<file path="src/rtl/cve2_sleep_ctrl.sv">
// cve2_sleep_ctrl: core sleep and clock-enable controller, runs on the ungated clock.
// Ports: clk_i/rst_i (async active-high), test_en_i, fetch_enable_i, core_busy_i,
//   sleep_allow_i, idle_delay_i, wake_src_i/wake_mask_i, irq_nm_i, debug_req_i in;
//   clk_en_o (core clock gate enable), fetch_enable_o, core_sleep_o, wake_cause_o,
//   sleep_count_o out.
module cve2_sleep_ctrl #(
  parameter int unsigned NumWakeSrc       = 19,
  parameter int unsigned IdleCntWidth     = 6,
  parameter int unsigned WakeSettleCycles = 2
) (
  input  logic                    clk_i,
  input  logic                    rst_i,
  input  logic                    test_en_i,
  input  logic                    fetch_enable_i,
  input  logic                    core_busy_i,
  input  logic                    sleep_allow_i,
  input  logic [IdleCntWidth-1:0] idle_delay_i,
  input  logic [NumWakeSrc-1:0]   wake_src_i,
  input  logic [NumWakeSrc-1:0]   wake_mask_i,
  input  logic                    irq_nm_i,
  input  logic                    debug_req_i,
  output logic                    clk_en_o,
  output logic                    fetch_enable_o,
  output logic                    core_sleep_o,
  output logic [NumWakeSrc+1:0]   wake_cause_o,
  output logic [15:0]             sleep_count_o
);

  localparam int unsigned SettleW = (WakeSettleCycles > 1) ? $clog2(WakeSettleCycles) : 1;
  localparam logic [SettleW-1:0] SettleLoad = SettleW'(WakeSettleCycles - 1);

  typedef enum logic [2:0] {
    S_OFF,
    S_RUN,
    S_IDLE,
    S_SLEEP,
    S_WAKE
  } state_e;

  state_e                  state_q, state_d;
  logic                    busy_q;
  logic [IdleCntWidth-1:0] idle_cnt_q, idle_cnt_d;
  logic [SettleW-1:0]      settle_cnt_q, settle_cnt_d;
  logic                    fetch_en_q, fetch_en_d;
  logic [NumWakeSrc+1:0]   cause_q, cause_d;
  logic [15:0]             sleep_cnt_q;
  logic                    sleep_entry;
  logic                    clk_en;

  logic [NumWakeSrc-1:0]   wake_masked;
  logic                    wake_any;
  logic                    idle;

  assign wake_masked = wake_src_i & wake_mask_i;
  assign wake_any    = (|wake_masked) | irq_nm_i | debug_req_i;
  // Any pending wake vetoes idle, so a wake coinciding with counter expiry never sleeps.
  assign idle        = !busy_q && !wake_any && sleep_allow_i;

  always_ff @(posedge clk_i or posedge rst_i) begin
    if (rst_i) begin
      state_q      <= S_OFF;
      busy_q       <= 1'b0;
      idle_cnt_q   <= '0;
      settle_cnt_q <= '0;
      fetch_en_q   <= 1'b0;
      cause_q      <= '0;
      sleep_cnt_q  <= '0;
    end else begin
      state_q      <= state_d;
      busy_q       <= core_busy_i;
      idle_cnt_q   <= idle_cnt_d;
      settle_cnt_q <= settle_cnt_d;
      fetch_en_q   <= fetch_en_d;
      cause_q      <= cause_d;
      if (sleep_entry && (sleep_cnt_q != 16'hFFFF)) begin
        sleep_cnt_q <= sleep_cnt_q + 16'd1;
      end
    end
  end

  always_comb begin
    state_d      = state_q;
    idle_cnt_d   = idle_cnt_q;
    settle_cnt_d = settle_cnt_q;
    fetch_en_d   = fetch_en_q;
    cause_d      = cause_q;
    sleep_entry  = 1'b0;
    clk_en       = 1'b1;

    case (state_q)
      S_OFF: begin
        clk_en = test_en_i;
        if (fetch_enable_i) begin
          fetch_en_d = 1'b1;
          state_d    = S_RUN;
        end
      end
      S_RUN: begin
        if (idle) begin
          if (idle_delay_i == '0) begin
            state_d     = S_SLEEP;
            sleep_entry = 1'b1;
          end else begin
            // The RUN cycle itself counts as the first idle cycle.
            idle_cnt_d = idle_delay_i - IdleCntWidth'(1);
            state_d    = S_IDLE;
          end
        end
      end
      S_IDLE: begin
        if (!idle) begin
          idle_cnt_d = '0;
          state_d    = S_RUN;
        end else if (idle_cnt_q == '0) begin
          state_d     = S_SLEEP;
          sleep_entry = 1'b1;
        end else begin
          idle_cnt_d = idle_cnt_q - IdleCntWidth'(1);
        end
      end
      S_SLEEP: begin
        // Combinational wake path: enable rises in the same cycle as the source.
        clk_en = wake_any | busy_q | test_en_i;
        if (wake_any || busy_q) begin
          cause_d      = {debug_req_i, irq_nm_i, wake_masked};
          settle_cnt_d = SettleLoad;
          state_d      = S_WAKE;
        end
      end
      S_WAKE: begin
        if (settle_cnt_q == '0) begin
          state_d = S_RUN;
        end else begin
          settle_cnt_d = settle_cnt_q - SettleW'(1);
        end
      end
      default: begin
        state_d = S_OFF;
      end
    endcase
  end

  assign clk_en_o       = clk_en;
  assign fetch_enable_o = fetch_en_q;
  assign core_sleep_o   = fetch_en_q & !clk_en;
  assign wake_cause_o   = cause_q;
  assign sleep_count_o  = sleep_cnt_q;

endmodule

</file>
<file path="config.mk">
export PLATFORM = asap7
export DESIGN_NAME = cve2_sleep_ctrl
export DESIGN_NICKNAME = d
export VERILOG_FILES = /design/src/rtl/cve2_sleep_ctrl.sv
export SDC_FILE = /design/constraint.sdc
export NUM_CORES = 1
export LEC_CHECK = 0
export ABC_CLOCK_PERIOD_IN_PS = 245
export BUFFER_PORTS_ARGS = -buffer_cell BUFx2_ASAP7_75t_R
export CORE_MARGIN = 2
export CORE_UTILIZATION = 25
export CORNER = BC
export CTS_CLUSTER_DIAMETER = 50
export DETAILED_ROUTE_END_ITERATION = 10
export HOLD_SLACK_MARGIN = 10.0
export PLACE_DENSITY_LB_ADDON = 0.08
export SLEW_MARGIN = 20
export SYNTH_ARGS = -nofsm -noshare
export SYNTH_HDL_FRONTEND = slang
export SYNTH_SLANG_ARGS = --single-unit
</file>
<file path="constraint.sdc">
# times in ps, capacitances in fF
create_clock -name clk_i -period 245 [get_ports clk_i]
set_input_delay 36.75 -clock clk_i [delete_from_list [all_inputs] [get_ports clk_i]]
set_output_delay 36.75 -clock clk_i [all_outputs]
set_load 0.5 [all_outputs]
</file>
==> key figures <==
Outcome
  – Outcome: finished, final reports clean

Worst setup path
  – Worst path cell trace: AND4x1 > AND4x2 > AOI21x1 > OR3x1 > NOR2x1 > BUFx2
  – Cells on worst reg2reg path: 6
  – Buf/Inv on CP: 1
  – CP Data Required Time: 208 ps
  – Crit end category: output port
  – Crit-path max cell delay: 45 ps
  – RR Endpoint: sleep_count_o[8]
  – R2r setup slk: 10 ps
  – CP Max Fanout: 2
  – CP Launch Type: flip-flop
  – Worst Path Class, Setup: reg -> out
  – Slowest CP cell: DFFASRHQNx1
  – Crit path arrival time: 199 ps
  – Worst r2r src: idle_cnt_q[2]
  – Crit path max-delay family: simple AND/OR/NAND/NOR gates

Die
  – Initial Util: 0.260
  – Core ar.: 158 um2
  – Rows: 46
  – Die width: 16.8 um
  – Die area: 283 um2
  – I/O pins: 92
  – Die Y-Extent: 16.8 um

STA
  – Worst relative slew slack: 0.636
  – Tcrit/Tclk final: 0.962
  – Final setup fails: 0
  – Slew at the pin closest to its max-slew limit: 116 ps
  – Final Hold Vio Count: 0
  – Clk_skew: 3.18 ps
  – Max frequency: 4240 MHz
  – Max Slew Vio Count: 0
  – Final hold slack: 11.6 ps
  – RSZ-0062 raised after global routing: no
  – Tmin final: 236 ps

Global route
  – Global-route wire length before repair: 1710 um
  – Total grt overflow: 0
  – Largest net degree at the start of global routing: 50
  – Total Routing Usage GR: 0.0482
  – Vias in the first global route: 3255

Yosys
  – Mapped Cells: 294
  – Cell area after synthesis: 41.1 um2
  – Most frequent cell after synthesis: INVx1
  – Post-synthesis sequential area ratio: 0.452
  – Unique masters post-synth: 32
  – Leading area contributor after synthesis: DFFASRHQNx1
  – Synth area leaders: DFFASRHQNx1 45%, AO21x1 7.0%, INVx1 6.0%, AND3x1 4.7%, XNOR2x2 4.3%
  – Synthesis-stage register bit count: 49
  – Yosys warnings: 1
  – Asr flop ratio synth: 1.00
  – Commonest cells in the netlist: 56 x INVx1, 49 x DFFASRHQNx1, 33 x AO21x1
  – Post-synthesis average cell area: 0.140 um2
  – Top cell type's share of synthesized area: 0.452
  – Main flop type after synthesis: DFFASRHQNx1

Clock network
  – Clk slew on worst S/H paths: 23 ps
  – CTS Buf Count: 5
  – Clk root buf: BUFx4
  – H-tree depth: 2
  – Maximum buffer depth of the clock tree: 2
  – CTS tree: done
  – Worst-skew pair later-pin latency: 46 ps
  – Sink Count: 49

Pwr
  – Leakage power: 0.0309 uW
  – P per Cell Area: 9740 nW/um2
  – Worst VDD drop: 0.00357 V

Route
  – Total wire length: 1150 um
  – WL/cell: 1.98 um
  – Vias per inst: 5.85
  – WL M2: 444 um
  – Routed wl M3: 496 um
  – DR WL M4: 111 um
  – Vias: 3379
  – Iteration-0 DRC count of the detailed router: 45
  – DRC: 0
  – Post-route ant nets: 0
  – Initial DRT Pass Iterations: 4

Placement
  – Final Wtd Congestion: 0.538
  – IO buf count: 91
  – Post-DP HPWL: 889 um
  – Area after DPL: 54.9 um2

Worst hold path
  – Cells on Worst Hold Path: 3
  – Hold Crit Start: wake_mask_i[5]
  – Hold Path Class: in -> reg
  – Hold endpoint: wake_cause_o[5]

Final layout
  – Area grow syn2layout: 39.2%
  – Nets@finish: 537
  – Layout cell share with drive strength beyond 1: 0.407
  – Inserted Diodes: 0
  – Final instance area: 57.3 um2

Flow run
  – # Max-Cap Violations: 0
## stage by stage
step                      instances   util  total power [uW]  TNS, ps  worst slack (ps)
after floorplan                 342      -               311        0              4.62
after global placement          551  0.347               374    -83.7             -14.5
after detailed placement        551  0.347               373     -121             -17.3
after CTS                       567  0.356               562        0              3.79
after global routing            578  0.362               583        0             0.456
final                           578  0.362               558        0              9.22
## registers in the layout (all words and copies together), names as in the netlist
register / flops
busy_q: 1
fetch_enable_o: 1
idle_cnt_q: 6
settle_cnt_q: 1
sleep_count_o: 16
state_q: 3
wake_cause_o: 21
## where the power goes
group          switching [uW]  internal, uW
sequential               4.50           212
clock                     106          81.2
combinational            75.9          78.4
## how the worst max path moves through the flow
stage,from,endpoint,slack (ps),depth (start not counted)
global placement,wake_mask_i[12],sleep_count_o[8],-14,7
detailed placement,wake_mask_i[12],sleep_count_o[8],-17,7
finish,busy_q,core_sleep_o,9,6
CTS,idle_cnt_q[2],sleep_count_o[8],4,6
global route,busy_q,core_sleep_o,0.5,6
floorplan,wake_mask_i[12],sleep_count_o[15],5,7
## metal layers
metal | up-vias | share of wire | track usage
M1 | 1328 | - | -
M2 | 1824 | 0.39 | 0.0980
M3 | 152 | 0.43 | 0.0883
M4 | 71 | 0.097 | 0.0261
M5 | 4 | 0.081 | 0.0251
M6 | 0 | 0 | 0
M7 | - | 0 | 0
## cells by family after synthesis
kind of cell,synth area share
AOI/OAI and AO/OA,0.171
adders and majority gates,0.00319
and+or+nand+nor,0.232
DFF,0.452
buffers and inverters,0.0776
other,0.00106
xor gates and xnor gates,0.0642
## placed cells by master (no fill, tap or decap), types with 4 or more instances in the layout
cell type / count
AO22x1: 8
BUFx3: 37
OR2x2: 4
OAI21x1: 5
AND4x1: 6
OR5x1: 7
TIEHIx1: 49
NOR2x1: 6
AOI21x1: 5
INVx1: 56
OR3x1: 11
NAND2x1: 6
AOI22x1: 5
BUFx2: 106
XNOR2x1: 5
AND2x2: 16
AO32x1: 5
NOR3x1: 4
AND3x1: 22
BUFx4: 5
OR4x1: 5
XNOR2x2: 11
AO21x1: 33
DFFASRHQNx1: 49
OR3x4: 7
## area by class of cell
class / count / area, um2
flip-flops and latches: 49 / 18.6
clock buffers: 6 / 0.744
clock inverters: 2 / 0.146
fillers: 853 / 101
multi-input cells: 180 / 19.4
tie cells: 49 / 2.14
repair buffers: 144 / 11.1
well taps: 92 / 2.68
inverters: 56 / 2.45
## timing repair
action / CTS / global route
gates resized for setup: 1 / 0
cloned: 0 / 1
hold buffers: 7 / 8
endpoints found under the hold margin: 6 / 7
setup buffers: 1 / 2
pin swaps: 1 / 3
setup endpoints to repair: 2 / 7
## worst min-delay path: cells and delay by family
family          cells  cell delay, ps
compound gates      1              12
buf+inv             1              11
simple gates        1              11
(Power assumes the default switching activity.)
